`src/rtl/seq_alu_pkg.sv`:
```
// Shared definitions for the sequential ALU: operation codes and FSM state encoding.
package seq_alu_pkg;

  typedef enum logic [1:0] {
    FUNC_ADD = 2'b00,
    FUNC_SUB = 2'b01,
    FUNC_MUL = 2'b10,
    FUNC_DIV = 2'b11
  } func_t;

  typedef enum logic [1:0] {
    IDLE = 2'b00,
    DIV  = 2'b01,
    DONE = 2'b10
  } state_t;

endpackage

```
`src/rtl/seq_alu_if.sv`:
```
// Request/result bundle of seq_alu; the master issues operations, the ALU is the slave.
// Handshake: start is a request that is accepted on a rising edge only while busy is low
// (it is ignored otherwise, never queued); each accepted request produces exactly one
// one-cycle done pulse, and out/overflow/div_by_zero are valid from done until the next result.
interface seq_alu_if
  import seq_alu_pkg::*;
#(
  parameter int WIDTH = 6
);
  logic                 start;
  logic [WIDTH-1:0]     a;
  logic [WIDTH-1:0]     b;
  logic [1:0]           func;
  logic                 busy;
  logic                 done;
  logic [2*WIDTH-1:0]   out;
  logic                 overflow;
  logic                 div_by_zero;
  state_t               dbg_state;

  modport master (
    output start, a, b, func,
    input  busy, done, out, overflow, div_by_zero, dbg_state
  );

  modport slave (
    input  start, a, b, func,
    output busy, done, out, overflow, div_by_zero, dbg_state
  );
endinterface

```
`src/rtl/seq_alu_divider.sv`:
```
// Unsigned restoring divider, one quotient bit per clock, WIDTH iterations after load.
// ready marks the cycle whose edge completes the last iteration; quotient/remainder show that result.
module seq_alu_divider #(
  parameter int WIDTH = 6
) (
  input  logic             clk,
  input  logic             rst,
  input  logic             load,
  input  logic [WIDTH-1:0] dividend,
  input  logic [WIDTH-1:0] divisor,
  output logic [WIDTH-1:0] quotient,
  output logic [WIDTH-1:0] remainder,
  output logic             ready
);
  localparam int CW = $clog2(WIDTH);
  localparam logic [CW-1:0] LAST = CW'(WIDTH - 1);

  logic [WIDTH-1:0] rem_q, rem_d, quo_q, quo_d, dvs_q, dvs_d;
  logic [CW-1:0]    cnt_q, cnt_d;
  logic             active_q, active_d;
  logic [WIDTH:0]   rem_sh, diff;
  logic [WIDTH-1:0] step_rem, step_quo;

  always_comb begin
    // Shift the next dividend bit into the partial remainder and trial-subtract.
    rem_sh   = {rem_q, quo_q[WIDTH-1]};
    diff     = rem_sh - {1'b0, dvs_q};
    step_rem = diff[WIDTH] ? rem_sh[WIDTH-1:0] : diff[WIDTH-1:0];
    step_quo = {quo_q[WIDTH-2:0], ~diff[WIDTH]};
  end

  always_comb begin
    rem_d    = rem_q;
    quo_d    = quo_q;
    dvs_d    = dvs_q;
    cnt_d    = cnt_q;
    active_d = active_q;
    if (load) begin
      rem_d    = '0;
      quo_d    = dividend;
      dvs_d    = divisor;
      cnt_d    = '0;
      active_d = 1'b1;
    end else if (active_q) begin
      rem_d = step_rem;
      quo_d = step_quo;
      if (cnt_q == LAST) begin
        cnt_d    = '0;
        active_d = 1'b0;
      end else begin
        cnt_d = cnt_q + CW'(1);
      end
    end
  end

  always_ff @(posedge clk or posedge rst) begin
    if (rst) begin
      rem_q    <= '0;
      quo_q    <= '0;
      dvs_q    <= '0;
      cnt_q    <= '0;
      active_q <= 1'b0;
    end else begin
      rem_q    <= rem_d;
      quo_q    <= quo_d;
      dvs_q    <= dvs_d;
      cnt_q    <= cnt_d;
      active_q <= active_d;
    end
  end

  assign quotient  = step_quo;
  assign remainder = step_rem;
  assign ready     = active_q && (cnt_q == LAST);

endmodule

```
`src/rtl/seq_alu.sv`:
```
// Sequential ALU: single-cycle add/sub/mul, multi-cycle division through seq_alu_divider.
// Define SEQ_ALU_SIGNED_DIV_EN for signed division; the default build divides unsigned.
module seq_alu
  import seq_alu_pkg::*;
#(
  parameter int WIDTH = 6
) (
  input  logic     clk,
  input  logic     rst,
  seq_alu_if.slave bus
);
  localparam int W2 = 2 * WIDTH;

  state_t          state_q, state_d;
  logic [W2-1:0]   out_q, out_d;
  logic            ovf_q, ovf_d, dbz_q, dbz_d;
  logic            q_neg_q, q_neg_d, r_neg_q, r_neg_d, div_ovf_q, div_ovf_d;

  func_t            func;
  logic             accept, div_load, div_ready;
  logic             q_neg_in, r_neg_in, div_ovf_in;
  logic [WIDTH-1:0] dvd_in, dvs_in, quo_raw, rem_raw, quo_fix, rem_fix;
  logic [WIDTH:0]   sum_ext, dif_ext;
  logic [W2-1:0]    a_wide, b_wide, prod;

  assign func     = func_t'(bus.func);
  assign accept   = (state_q == IDLE) && bus.start;
  assign div_load = accept && (func == FUNC_DIV) && (bus.b != '0);

  always_comb begin
    sum_ext = {bus.a[WIDTH-1], bus.a} + {bus.b[WIDTH-1], bus.b};
    dif_ext = {bus.a[WIDTH-1], bus.a} - {bus.b[WIDTH-1], bus.b};
    a_wide  = {{WIDTH{bus.a[WIDTH-1]}}, bus.a};
    b_wide  = {{WIDTH{bus.b[WIDTH-1]}}, bus.b};
    prod    = a_wide * b_wide;
`ifdef SEQ_ALU_SIGNED_DIV_EN
    // MIN negates to itself, which is still the correct unsigned magnitude.
    dvd_in     = bus.a[WIDTH-1] ? -bus.a : bus.a;
    dvs_in     = bus.b[WIDTH-1] ? -bus.b : bus.b;
    q_neg_in   = bus.a[WIDTH-1] ^ bus.b[WIDTH-1];
    r_neg_in   = bus.a[WIDTH-1];
    div_ovf_in = (bus.a == {1'b1, {(WIDTH-1){1'b0}}}) && (bus.b == '1);
`else
    dvd_in     = bus.a;
    dvs_in     = bus.b;
    q_neg_in   = 1'b0;
    r_neg_in   = 1'b0;
    div_ovf_in = 1'b0;
`endif
    quo_fix = q_neg_q ? -quo_raw : quo_raw;
    rem_fix = r_neg_q ? -rem_raw : rem_raw;
  end

  seq_alu_divider #(.WIDTH(WIDTH)) u_divider (
    .clk       (clk),
    .rst       (rst),
    .load      (div_load),
    .dividend  (dvd_in),
    .divisor   (dvs_in),
    .quotient  (quo_raw),
    .remainder (rem_raw),
    .ready     (div_ready)
  );

  always_ff @(posedge clk or posedge rst) begin
    if (rst) begin
      state_q   <= IDLE;
      out_q     <= '0;
      ovf_q     <= 1'b0;
      dbz_q     <= 1'b0;
      q_neg_q   <= 1'b0;
      r_neg_q   <= 1'b0;
      div_ovf_q <= 1'b0;
    end else begin
      state_q   <= state_d;
      out_q     <= out_d;
      ovf_q     <= ovf_d;
      dbz_q     <= dbz_d;
      q_neg_q   <= q_neg_d;
      r_neg_q   <= r_neg_d;
      div_ovf_q <= div_ovf_d;
    end
  end

  always_comb begin
    state_d = state_q;
    case (state_q)
      IDLE:    if (bus.start) state_d = div_load ? DIV : DONE;
      DIV:     if (div_ready) state_d = DONE;
      DONE:    state_d = IDLE;
      default: state_d = IDLE;
    endcase
  end

  always_comb begin
    out_d     = out_q;
    ovf_d     = ovf_q;
    dbz_d     = dbz_q;
    q_neg_d   = q_neg_q;
    r_neg_d   = r_neg_q;
    div_ovf_d = div_ovf_q;
    if (accept) begin
      case (func)
        FUNC_ADD: begin
          out_d = {{WIDTH{sum_ext[WIDTH-1]}}, sum_ext[WIDTH-1:0]};
          ovf_d = sum_ext[WIDTH] ^ sum_ext[WIDTH-1];
          dbz_d = 1'b0;
        end
        FUNC_SUB: begin
          out_d = {{WIDTH{dif_ext[WIDTH-1]}}, dif_ext[WIDTH-1:0]};
          ovf_d = dif_ext[WIDTH] ^ dif_ext[WIDTH-1];
          dbz_d = 1'b0;
        end
        FUNC_MUL: begin
          out_d = prod;
          ovf_d = 1'b0;
          dbz_d = 1'b0;
        end
        FUNC_DIV: begin
          if (bus.b == '0) begin
            out_d = {{WIDTH{1'b1}}, bus.a};
            ovf_d = 1'b0;
            dbz_d = 1'b1;
          end else begin
            // Result lands later; only the sign fix-up context is captured now.
            q_neg_d   = q_neg_in;
            r_neg_d   = r_neg_in;
            div_ovf_d = div_ovf_in;
          end
        end
        default: ;
      endcase
    end else if ((state_q == DIV) && div_ready) begin
      out_d = {quo_fix, rem_fix};
      ovf_d = div_ovf_q;
      dbz_d = 1'b0;
    end
  end

  assign bus.busy        = (state_q != IDLE);
  assign bus.done        = (state_q == DONE);
  assign bus.out         = out_q;
  assign bus.overflow    = ovf_q;
  assign bus.div_by_zero = dbz_q;
  assign bus.dbg_state   = state_q;

endmodule

```
`src/flat_wrapper.sv`:
```
// flat-port wrapper written by rule: the top's interface ports become plain ports
module seq_alu_flat import seq_alu_pkg::*;
#(
  parameter int WIDTH = 6
)
  (clk, rst, bus_start, bus_a, bus_b, bus_func, bus_busy, bus_done, bus_out, bus_overflow, bus_div_by_zero, bus_dbg_state);
  seq_alu_if #(.WIDTH(WIDTH)) bus_i ();
  input  logic clk;
  input  logic rst;
  input wire logic [$bits(bus_i.start)-1:0] bus_start;
  input wire logic [$bits(bus_i.a)-1:0] bus_a;
  input wire logic [$bits(bus_i.b)-1:0] bus_b;
  input wire logic [$bits(bus_i.func)-1:0] bus_func;
  output wire logic [$bits(bus_i.busy)-1:0] bus_busy;
  output wire logic [$bits(bus_i.done)-1:0] bus_done;
  output wire logic [$bits(bus_i.out)-1:0] bus_out;
  output wire logic [$bits(bus_i.overflow)-1:0] bus_overflow;
  output wire logic [$bits(bus_i.div_by_zero)-1:0] bus_div_by_zero;
  output wire logic [$bits(bus_i.dbg_state)-1:0] bus_dbg_state;
  assign bus_i.start = bus_start;
  assign bus_i.a = bus_a;
  assign bus_i.b = bus_b;
  assign bus_i.func = bus_func;
  assign bus_busy = bus_i.busy;
  assign bus_done = bus_i.done;
  assign bus_out = bus_i.out;
  assign bus_overflow = bus_i.overflow;
  assign bus_div_by_zero = bus_i.div_by_zero;
  assign bus_dbg_state = bus_i.dbg_state;
  seq_alu #(.WIDTH(WIDTH)) u_core (.clk(clk), .rst(rst), .bus(bus_i));
endmodule
```
`config.mk`:
```
export PLATFORM = ihp-sg13g2
export DESIGN_NAME = seq_alu_flat
export DESIGN_NICKNAME = d
export VERILOG_FILES = /design/src/rtl/seq_alu_pkg.sv /design/src/rtl/seq_alu_if.sv /design/src/rtl/seq_alu_divider.sv /design/src/rtl/seq_alu.sv /design/src/flat_wrapper.sv
export SDC_FILE = /design/constraint.sdc
export NUM_CORES = 1
export LEC_CHECK = 0
export BUFFER_PORTS_ARGS = -buffer_cell sg13g2_buf_2
export CORE_MARGIN = 20
export CORE_UTILIZATION = 45
export CTS_BUF_LIST = sg13g2_buf_4
export CTS_CLUSTER_DIAMETER = 150
export DETAILED_ROUTE_END_ITERATION = 6
export MAX_ROUTING_LAYER = Metal4
export PLACE_DENSITY = 0.67
export SYNTH_ARGS = -nofsm -noshare
export SYNTH_HDL_FRONTEND = slang
export SYNTH_SLANG_ARGS = --single-unit
```
`constraint.sdc`:
```
create_clock -name clk -period 5.2 [get_ports clk]
set_input_delay 1.3 -clock clk [delete_from_list [all_inputs] [get_ports clk]]
set_output_delay 1.3 -clock clk [all_outputs]
set_load 0.005 [all_outputs]
```
Word-level counts from Yosys, hierarchy flattened
Index checks and enable logic that the tools add are counted. W data, S select, Z words.

Bits in registers: 38. Bits of input ports: 17. Output and inout port bits: 18. Word-level logic and storage cells: 67.

Add/subtract/negate cells: 4. Multiply operators: 1. Equal/unequal tests: 9. Mux-type cells: 26. Bitwise logic cells: 3. Reductions and logical operators: 15.

Operators with widths (number): $pmux W12 S4 (1); $mux W12 (3); $mux W6 (5); $mul A6 B6 Y12 (1); $mux W3 (3); $mux W1 (8); $add A6 B6 Y7 (1); $sub A6 B6 Y7 (1); $sub A7 B6 Y7 (1); $eq A2 B2 Y1 const B (3); $logic_not A6 Y1 (1); $mux W2 (3); $reduce_bool A2 Y1 (3); $reduce_bool A6 Y1 (1); $logic_and A1 B1 Y1 (5); $eq A2 B1 Y1 const B (2); $logic_not A2 Y1 (2); $pmux W1 S4 (1); $pmux W2 S2 (1); $reduce_and A2 Y1 (2); $add A3 B1 Y3 const B (1); $eq A3 B3 Y1 const B (1); $ne A3 B3 Y1 const B (1); $reduce_or A3 Y1 (1); 5 further kinds (6).

Longest topological paths before layout
Gate-level depths: netlist (run 1).

Depth in word-level cells: 7. Depth in mapped cells: 16. Gate-level depth less buffers: 12.

Cells and area by module
Synthesis (run 1) repeated with hierarchy kept, for this count alone.

Cell total of the unflattened synthesis: 741. Area total of the unflattened synthesis: 8937.2 um2.

Modules (own cells, without submodules): seq_alu (instances 1, cells an instance 515, area each 5905.4 um2, seq. area each 783.8 um2); seq_alu_divider (instances 1, cells an instance 226, area each 3031.8 um2, seq. area each 1077.8 um2).

Worst setup path after synthesis (run 1)
No wires, ideal clock.

Path type: input to register. From: in bus_b[5]. To: reg u_core.out_q[9], in the netlist u_core.bus.out[9]. Setup time: 0.117 ns. Arrival time: 3.043 ns. Required time: 5.083 ns. Setup slack: 2.040 ns. Stages on the path: 14. Buffers on the path: 2. Path through: buf_8 > buf_2 > nor2b_1 > xnor2_1 > xor2_1 > a21oi_1 > a221oi_1 > o21ai_1 > xor2_1 > a221oi_1 > nor4_2 > mux2_1 > a22oi_1 > a21o_1.

Cells in the longest elaborated chain, start to end: 3. Elaborated cells between the ends (all ways): 8. Classes of those cells: add/sub: 2; mul: 1; eq/ne: 1; mux: 2; reduce/logical: 2.

Ends and longest elaborated chain: start, declared (line flat_wrapper.sv:12) `input wire logic [$bits(bus_i.b)-1:0] bus_b;`; $mul A6 B6 Y12, or another cell as far along (line seq_alu.sv:35) `prod = a_wide * b_wide;`; $pmux W12 S4 or $ne A3 B3 Y1 (tied branches); $mux W12 or $reduce_and A2 Y1 (tied branches); end signal, assigned (line seq_alu.sv:76) `out_q <= out_d;`; end, declared (line seq_alu.sv:15) `logic [W2-1:0] out_q, out_d;`.

Several ways; a longest one is shown, not always the timed one. A chain may end at the register's enable or synchronous reset.

Worst setup path after layout (run 1)
From: in bus_a[2]. To: reg u_core.out_q[9], in the netlist u_core.bus.out[9].

Cells in the longest elaborated chain, start to end: 3. Elaborated cells between the ends (all ways): 5. Classes of those cells: add/sub: 2; mul: 1; mux: 2.

Ends and longest elaborated chain: start, declared (line flat_wrapper.sv:11) `input wire logic [$bits(bus_i.a)-1:0] bus_a;`; $mul A6 B6 Y12, or another cell as far along (line seq_alu.sv:35); $pmux W12 S4 (*) (line seq_alu.sv:103) `case (func)`; $mux W12 (*) (line seq_alu.sv:102) `if (accept) begin`.

Mark *: on every way between the ends. The rest lies on a longest branch, timed or not.

==> summary.md, run 1 <==
| Metric | Value |
|---|---|
| Status | `complete, no violations` |
| Max-fanout violation count | `0` |
| Metal2 usage | `0.211` |
| Core area | `0.0180 sq mm` |
| CP Capture Type | `register` |
| # fillers | `about 1100` |
| DIE HEIGHT | `177 um` |
| Comb pwr share | `0.339` |
| CTS tree | `done` |
| Final hold vios | `0` |
| Critical path class | `in2reg` |
| Worst EP required | `roughly 5.3 ns` |
| Detail Route Antenna Nets | `0` |
| Fin. max-slew vios | `0` |
| Setup TNS | `0 ns` |
| Total CTS buffers | `9` |
| Worst Skew | `approximately 0.0065 ns` |
| H-tree levels | `3` |
| Area growth syn-to-layout | `2.93%` |
| Std cell rows | `35` |
| Die W | `177 um` |
| Hold Buf Count CTS | `0` |
| Cells after DPL | `730` |
| Largest net degree at the start of global routing | `9` |
| Postcts setup bufs | `0` |
| Post-route insts no fill | `roughly 740` |
| Synth Register Bits | `38` |
| Antenna Cells | `0` |
| CTS-repair resized insts | `0` |
| Clock buffer depth | `2` |
| Post-DP HPWL | `14900 um` |
| First-pass GRT wire length | `29500 um` |
| All-Layer GR Usage | `0.111` |
| Most frequent cells in the layout | `nand2_1, o21ai_1, nor2_1, buf_1, xnor2_1` |
| Post-synth cell types | `33` |
| Die area | `approximately 0.031 sq mm` |
| Endpoint arrival time on the critical path | `3.68 ns` |
| Switch share | `0.294` |
| Grt peak-use layer | `Metal2` |
| Leakage | `0.610 uW` |
| GP Congestion | `0.630` |
| Most common cell after layout, fill and taps aside | `nand2_1` |
| Final min period | `between 3 and 4 ns` |
| Nets | `758` |
| Share of layout cells above drive strength 1 | `0.0702` |
| Seq pwr share | `0.491` |
| Vias | `4929` |
| Total internal power | `545 uW` |
| CP max FO | `8` |
| MaxCap Viol Count | `0` |
| Worst-Skew Late Latency | `0.23 ns` |
| Slew @ Worst Pin | `0.384 ns` |
| Cell count after synthesis | `around 700` |
| Hold Path Class | `reg2reg` |
| Clock root buffer | `buf_4` |
| Wire length on Metal4 | `655 um` |
| Final Setup Violations | `0` |
| GRT Metal4 Usage | `0.00131` |
| Initial DRC count | `446` |
| P per Cell Area | `about 90 mW/mm^2` |
| DRT Pass-1 Iters | `4` |
| GRT overflow | `0` |
| Tap cell count | `0` |
| Initial antenna violation count | `0` |
| Net count of the mapped netlist | `716` |
| DRT Metal2 WL | `9850 um` |
| Worst-path clk slew | `0.04 ns` |
| Cell Area, Synth | `0.00843 sq mm` |
| Post-synthesis sequential area ratio | `0.221` |
| Period utilization | `0.686` |
| CP Launch Type | `input pin` |
| Mapped Avg Cell Area | `12.1 sq um` |
| Routed WL per cell | `24.8 um` |
| Clock power share | `0.170` |
| Fmax | `280 MHz` |
| Max-slew headroom | `0.847` |
| Port bufs | `34` |
| Vias in the first global route | `4715` |
| # clock sinks | `38` |
| Io pins | `35` |
| Wire length on Metal3 | `about 7900 um` |
| Maximum VDD drop | `1730 uV` |
| Yosys warnings | `1` |
| Metal3 Use GR | `0.119` |
| Psw | `227 uW` |
| Total Wirelength | `18400 um` |
| Initial core utilization | `0.467` |
| Residual DRC | `0` |
| Via density | `6.65` |
| RSZ-0062 raised after global routing | `false` |
==> worst max-delay path: stages <==
cell and delay (ns):
buf_2 0.06, buf_1 0.15, buf_1 0.22, nand2_1 0.14, or2_1 0.18, or3_1 0.16, nand3_1 0.05, xor2_1 0.17
a22oi_1 0.21, a22oi_1 0.22, a221oi_1 0.17, nor4_2 0.27, mux2_1 0.21, a22oi_1 0.08, a21o_1 0.09
==> state kept, by name, summed over array words and instances, names as in the netlist <==
register                   flops
u_core.u_divider.quo_q         6
u_core.u_divider.cnt_q         3
u_core.u_divider.dvs_q         6
u_core.bus.div_by_zero         1
u_core.u_divider.rem_q         6
u_core.bus.out                12
u_core.u_divider.active_q      1
u_core.bus.overflow            1
u_core.bus.dbg_state           2
==> worst paths after layout <==
| check | startpoint | end | slack, ns | cells after the start |
|---|---|---|---|---|
| hold reg to reg | u_core.bus.out[4] | u_core.bus.out[4] | 0.29 | 2 |
| setup / recovery | bus_a[2] | u_core.bus.out[9] | 1.63 | 15 |
| max in group asynchronous | rst | u_core.bus.div_by_zero | 3.24 | 4 |
| hold / removal | u_core.bus.out[4] | u_core.bus.out[4] | 0.29 | 2 |
| min in group asynchronous | rst | u_core.bus.out[6] | 1.46 | 2 |
| setup reg to reg | u_core.u_divider.dvs_q[0] | u_core.u_divider.rem_q[0] | 3.26 | 12 |
==> synth_stat cells, drive strengths merged <==
cell type	n	area share
and3	3	0.0045
a221oi	13	0.022
nor3	25	0.027
and2	11	0.012
a21o	21	0.032
nand2	87	0.077
buf	57	0.071
xnor2	53	0.091
a21oi	54	0.059
or2	9	0.0097
nor4	6	0.010
nand2b	21	0.023
nand3b	4	0.0060
a22oi	24	0.031
mux2	17	0.037
nor2	64	0.056
and4	3	0.0052
nand4	9	0.012
inv	29	0.019
o21ai	80	0.086
nand3	25	0.027
nor2b	22	0.024
xor2	18	0.031
or3	6	0.0090
dfrbpq	38	0.22
==> area by class of cell <==
class                      instances  area (sq um)  area share
sequential                        38          1860       0.215
timing repair buffer              88           700      0.0807
clock inverter                     2          10.9     0.00125
multi-input combinational        575          5820       0.670
inverter                          29           158      0.0182
clock buffer                       9           131      0.0151
==> power by group through the flow <==
stage	Sequential, uW	Combinational [uW]	Clock (uW)
global route	379	289	146
floorplan	384	211	0
finish	380	262	131
global placement	384	247	0
detailed placement	384	258	0
CTS	380	259	134
==> logic make-up (layout without fill, tap and decap cells) <==
family / count (synthesis) / count (layout) / share of synthesized area
flip-flops: 38 / 38 / 0.221
multiplexers: 17 / 17 / 0.0366
AO/OA/AOI/OAI: 192 / 192 / 0.230
XOR/XNOR: 71 / 71 / 0.122
AND/OR/NAND/NOR: 295 / 295 / 0.301
buffers and inverters: 86 / 128 / 0.0893
==> layer usage <==
metal,share of wire,vias up
Metal1,-,2504
Metal2,0.54,2270
Metal3,0.43,155
Metal4,0.036,0
Metal5,0,-
==> per-stage QoR <==
| step | setup slack (ns) | instance area [sq um] | total power, uW | utilization | hold slack, ns |
|---|---|---|---|---|---|
| after floorplan | 2.04 | 8430 | 595 | - | 0.270 |
| after detailed placement | 1.41 | 8530 | 642 | 0.473 | 0.278 |
| final | 1.63 | 8680 | 773 | 0.481 | 0.287 |
| after CTS | 1.65 | 8680 | 772 | 0.481 | 0.290 |
| after global routing | 1.47 | 8680 | 813 | 0.481 | 0.315 |
| after global placement | 1.57 | 8530 | 631 | 0.473 | 0.274 |
No activity file was read; power rests on OpenSTA's default activity.
==> run 2: changes to the inputs <==
clock period = 3.6 ns   (was 5.2 ns; I/O delays follow)
==> run 2 against run 1 <==
Via count grew 0.30%. Core utilization grew 0.060 points. Final area grew 0.13%. Die area is the same. Critical path type unchanged. Clock skew shrank 0.0036 ns.
==> summary.md, run 2 (synthesized netlist as in run 1, its figures left out) <==
| Metric | Value |
|---|---|
| P per Cell Area | `128 mW/mm^2 (+44%)` |
| Clock buffer depth | `2 (unchanged)` |
| Fin. max-slew vios | `0 (unchanged)` |
| Residual DRC | `0 (unchanged)` |
| Setup TNS | `0 ns (unchanged)` |
| CP Capture Type | `register` |
| Leakage | `0.612 uW (+0.30%)` |
| Vias | `4944 (+0.30%)` |
| Antenna Cells | `0 (unchanged)` |
| Min Hold Slack | `0.297 ns (+0.00989 ns)` |
| GRT overflow | `0 (unchanged)` |
| Share of layout cells above drive strength 1 | `0.0728 (+0.00260)` |
| # clock sinks | `38 (unchanged)` |
| Via density | `6.66 (+0.17%)` |
| Max-fanout violation count | `0 (unchanged)` |
| Post-DP HPWL | `14800 um (-0.60%)` |
| Tap cell count | `0 (unchanged)` |
| Port bufs | `34 (unchanged)` |
| CTS-repair resized insts | `0 (unchanged)` |
| Final min period | `roughly 3.1 ns` |
| Die area | `0.0313 sq mm (unchanged)` |
| Final hold vios | `0 (unchanged)` |
| Post-route insts no fill | `742 (+0.13%)` |
| H-tree levels | `3 (unchanged)` |
| Worst EP required | `3.71 ns (-1.60 ns)` |
| # fillers | `1138 (-0.87%)` |
| Initial DRC count | `283 (-37%)` |
| Worst-path clk slew | `0.04 ns (about the same)` |
| Clock root buffer | `buf_4` |
| Most frequent cells in the layout | `nand2_1, o21ai_1, nor2_1, xnor2_1, buf_1` |
| Post-DP Area | `0.00855 sq mm (+0.13%)` |
| Die W | `177 um (unchanged)` |
| Max FFs per register | `12 (unchanged)` |
| GP Congestion | `0.635 (+0.84%)` |
| Initial core utilization | `0.467 (unchanged)` |
| Total Wirelength | `18200 um (-1.1%)` |
| Area growth syn-to-layout | `3.06%` |
| Largest net degree at the start of global routing | `9 (unchanged)` |
| First-pass GRT wire length | `29000 um (-1.9%)` |
| Initial antenna violation count | `0 (unchanged)` |
| Most common cell after layout, fill and taps aside | `nand2_1` |
| Status | `complete, no violations` |
| Worst Skew | `0.00289 ns (-0.00364 ns)` |
| Period utilization | `0.849` |
| Critical path class | `in2reg` |
| CP max FO | `8 (unchanged)` |
| Endpoint arrival time on the critical path | `3.16 ns (-0.52 ns)` |
| Total CTS buffers | `9 (unchanged)` |
| RSZ-0062 raised after global routing | `false` |
| Hold Buf Count CTS | `0 (unchanged)` |
| R2r setup slk | `1.70 ns (-1.56 ns)` |
| DIE HEIGHT | `177 um (unchanged)` |
| MaxCap Viol Count | `0 (unchanged)` |
| All-Layer GR Usage | `0.108 (-0.00296)` |
| Max-slew headroom | `0.839 (-0.00749)` |
| Fmax | `327 MHz` |
| CP Launch Type | `input pin` |
| Detail Route Antenna Nets | `0 (unchanged)` |
| Final Cell Area | `0.00869 sq mm (+0.13%)` |
| Routed WL per cell | `24.5 um (-1.2%)` |
| Worst-Skew Late Latency | `0.22 ns (about the same)` |
| DRT Pass-1 Iters | `5 (+1)` |
| Postcts setup bufs | `0 (unchanged)` |
| Cells after DPL | `731 (+0.14%)` |
| Io pins | `35 (unchanged)` |
| CTS tree | `done` |
| Maximum VDD drop | `2530 uV (+46%)` |
| Core area | `0.0180 sq mm (unchanged)` |
| Nets | `759 (+0.13%)` |
| Slew @ Worst Pin | `0.403 ns (+0.0188 ns)` |
| Std cell rows | `35 (unchanged)` |
| Vias in the first global route | `4755 (+0.85%)` |
| Hold Path Class | `reg2reg` |
| Final Setup Violations | `0 (unchanged)` |
-- run 2: cell type report --
| type | instances | area (sq um) | area share |
|---|---|---|---|
| Multi-Input combinational cell | 575 | 5820 | 0.669 |
| Sequential cell | 38 | 1860 | 0.214 |
| Timing Repair Buffer | 89 | 711 | 0.0819 |
| Inverter | 29 | 158 | 0.0182 |
| Clock buffer | 9 | 131 | 0.0150 |
| Clock inverter | 2 | 10.9 | 0.00125 |
-- run 2: critical path: stages --
cell and delay (ns):
buf_2 0.06, buf_1 0.16, nand2_2 0.10, xor2_1 0.29
xnor2_1 0.21, xor2_1 0.23, a22oi_1 0.22, a22oi_1 0.20
a221oi_1 0.14, nor4_2 0.26, mux2_1 0.22, a22oi_1 0.08
a21o_1 0.09
-- run 2: worst paths after layout --
kind                                      startpoint                         to  depth (start not counted)
hold reg to reg                    u_core.bus.out[4]          u_core.bus.out[4]                          2
hold / removal                     u_core.bus.out[4]          u_core.bus.out[4]                          2
max in group asynchronous                        rst     u_core.bus.div_by_zero                          5
min in group asynchronous                        rst  u_core.u_divider.cnt_q[1]                          2
setup reg to reg           u_core.u_divider.dvs_q[0]          u_core.bus.out[0]                         12
setup / recovery                            bus_a[1]          u_core.bus.out[9]                         13
-- run 2: metal layers --
metal	wire length, um	track usage
Metal3	7900	0.119
Metal4	863	0.00467
Metal2	9400	0.197
Metal5	0	-
-- run 2: power by group --
| group | internal [uW] | switching (uW) |
|---|---|---|
| Clock | 93.3 | 96.8 |
| Sequential | 548 | 0 |
| Combinational | 146 | 226 |
-- run 2: metrics by stage --
step                      utilization  power [uW]  worst slack (ns)
after floorplan                     -         860             0.840
after global placement          0.474         907             0.487
after detailed placement        0.474         920             0.386
after CTS                       0.482        1110             0.622
after global routing            0.482        1160             0.413
final                           0.482        1110             0.544
==> run 3: changes to the inputs <==
PLACE_DENSITY = 0.69   (was 0.67)
clock period = 2.5 ns   (was 3.6 ns; I/O delays follow)
==> run 3 against run 2 <==
Register-to-register slack worse by 1.1 ns. Clock skew grew 0.0039 ns. Count of clock-buffer cells in the layout unchanged. Via count up 9.3%. Routed wire length increased by 3.9%. Flip-flop and latch count did not move. Sequential share of layout area decreased by 2.6 points. Global-route usage grew 0.53 points. Final area rose by 14%. Die area is the same. Non-clock buffer count grew 139.
==> summary.md, run 3 (synthesized netlist as in run 1, its figures left out) <==
| Metric | Value |
|---|---|
| Status | `complete, no violations` |
| First-pass GRT wire length | `30500 um (+5.3%)` |
| CTS tree | `done` |
| Residual DRC | `0 (unchanged)` |
| Worst EP required | `2.61 ns (-1.10 ns)` |
| Final min period | `2.40 ns` |
| Max-fanout violation count | `0 (unchanged)` |
| Die area | `0.0313 sq mm (unchanged)` |
| DRT Pass-1 Iters | `4 (-1)` |
| Area growth syn-to-layout | `17.3%` |
| Final hold vios | `0 (unchanged)` |
| Vias | `5402 (+9.3%)` |
| Place WS | `-0.204 ns (-0.591 ns)` |
| Most common cell after layout, fill and taps aside | `buf_1` |
| Total Wirelength | `18900 um (+3.9%)` |
| CP Capture Type | `register` |
| Hold path depth | `2 (unchanged)` |
| All-Layer GR Usage | `0.113 (+0.00530)` |
| Reg2Reg Depth | `12 (unchanged)` |
| Endpoint arrival time on the critical path | `2.51 ns (-0.65 ns)` |
| Largest net degree at the start of global routing | `9 (unchanged)` |
| Die W | `177 um (unchanged)` |
| GRT overflow | `0 (unchanged)` |
| Cells after DPL | `859 (+18%)` |
| Routed WL per cell | `21.4 um (-12%)` |
| GRT Metal4 Usage | `0.000584 (-0.00409)` |
| Post-DP HPWL | `15700 um (+5.7%)` |
| Vias in the first global route | `5104 (+7.3%)` |
| Most frequent cells in the layout | `buf_1, o21ai_1, nand2_1, nor2_1` |
| P per Cell Area | `172 mW/mm^2 (+35%)` |
| Initial antenna violation count | `0 (unchanged)` |
| Period utilization | `0.960` |
| Worst r2r dst | `u_core.bus.out[0]` |
| Port bufs | `34 (unchanged)` |
| Maximum VDD drop | `3560 uV (+41%)` |
| Clock buffer depth | `2 (unchanged)` |
| MaxCap Viol Count | `0 (unchanged)` |
| H-tree levels | `3 (unchanged)` |
| Critical path class | `in2reg` |
| # fillers | `1085 (-4.7%)` |
| Initial DRC count | `344 (+22%)` |
| Sink of the worst hold path | `u_core.bus.out[7]` |
| Worst-Skew Late Latency | `0.23 ns (about the same)` |
| Tap cell count | `0 (unchanged)` |
| Utilization after layout | `0.548 (+0.0667)` |
| RR Startpoint | `u_core.u_divider.dvs_q[0]` |
| Reg area | `0.00186 sq mm (unchanged)` |
| Leakage | `0.550 uW (-10%)` |
| Total CTS buffers | `9 (unchanged)` |
| GP Congestion | `0.621 (-2.2%)` |
| # clock sinks | `38 (unchanged)` |
| Worst-path clk slew | `0.04 ns (about the same)` |
| Io pins | `35 (unchanged)` |
| Setup crit start | `bus_a[0]` |
| Std cell rows | `35 (unchanged)` |
| Via density | `6.13 (-8.0%)` |
| Nets | `898 (+18%)` |
| Final Setup Violations | `0 (unchanged)` |
| Slew @ Worst Pin | `0.291 ns (-0.112 ns)` |
| DIE HEIGHT | `177 um (unchanged)` |
| Metal3 Use GR | `0.123 (+0.00357)` |
| Share of layout cells above drive strength 1 | `0.104 (+0.0317)` |
| Detail Route Antenna Nets | `0 (unchanged)` |
| Worst Skew | `0.00676 ns (+0.00387 ns)` |
| Metal2 usage | `0.214 (+0.0169)` |
| Initial core utilization | `0.467 (unchanged)` |
| Worst Hold Launch | `u_core.bus.out[7]` |
| Grt peak-use layer | `Metal2` |
| Setup ws final | `0.0996 ns (-0.445 ns)` |
| Fmax | `417 MHz` |
| CP Launch Type | `input pin` |
| Hold Path Class | `reg2reg` |
| Antenna Cells | `0 (unchanged)` |
| CP max FO | `5 (-3)` |
| R2r setup slk | `0.62 ns (-1.08 ns)` |
| Fin. max-slew vios | `0 (unchanged)` |
| Max FFs per register | `12 (unchanged)` |
| Max-slew headroom | `0.884 (+0.0446)` |
| Post-route insts no fill | `881 (+19%)` |
| Clock root buffer | `buf_4` |
| Core area | `0.0180 sq mm (unchanged)` |
| Footprint of the multi-input gates | `0.00587 sq mm (+0.94%)` |
## run 3: cell type report
cell class / instances / area share
clock buffers: 9 / 0.0132
clock inverters: 2 / 0.00110
inverters: 29 / 0.0160
multi-input cells: 575 / 0.593
flip-flops and latches: 38 / 0.188
repair buffers: 228 / 0.188
## run 3: worst max-delay path by stage
stage,end,slack (ns),cells past startpoint
after floorplan,u_core.bus.out[9],0.02,14
after global placement,u_core.bus.out[10],-0.15,15
after detailed placement,u_core.bus.out[8],-0.20,14
after CTS,u_core.bus.out[8],0.03,14
after global routing,u_core.bus.out[10],-0.01,17
final,u_core.bus.out[9],0.1,14
## run 3: repair_timing
action	in CTS	in global routing
hold buffers	0	0
setup endpoints to repair	0	6
resized for setup	0	28
setup buffers	0	12
## run 3: routing by layer
metal | up-vias | routed length, um
Metal1 | 2789 | -
Metal3 | 179 | 8020
Metal4 | 0 | 772
Metal5 | - | 0
Metal2 | 2434 | 10100
## run 3: stage by stage
stage | total power, uW | TNS, ns | cell area (sq um) | hold slack (ns)
6_report | 1710 | 0 | 9890 | 0.288
5_1_grt | 1800 | -0.0268 | 9890 | 0.314
4_1_cts | 1680 | 0 | 9680 | 0.293
3_5_place_dp | 1410 | -1.02 | 9540 | 0.282
3_3_place_gp | 1390 | -0.625 | 9540 | 0.275
2_1_floorplan | 1240 | 0 | 8430 | 0.270
## run 3: power breakdown
group,internal [uW],switching [uW]
clock network,134,134
logic,289,358
registers,790,0
## run 3: worst max-delay path: stages
cell and delay [ns]:
buf_2 0.08, nand2_2 0.06, xor2_1 0.19, buf_1 0.15
xnor2_1 0.15, xor2_1 0.17, a22oi_1 0.17, o21ai_1 0.19
a21oi_1 0.12, nor4_2 0.14, buf_2 0.13, mux2_1 0.17
a22oi_1 0.09, a21o_1 0.09
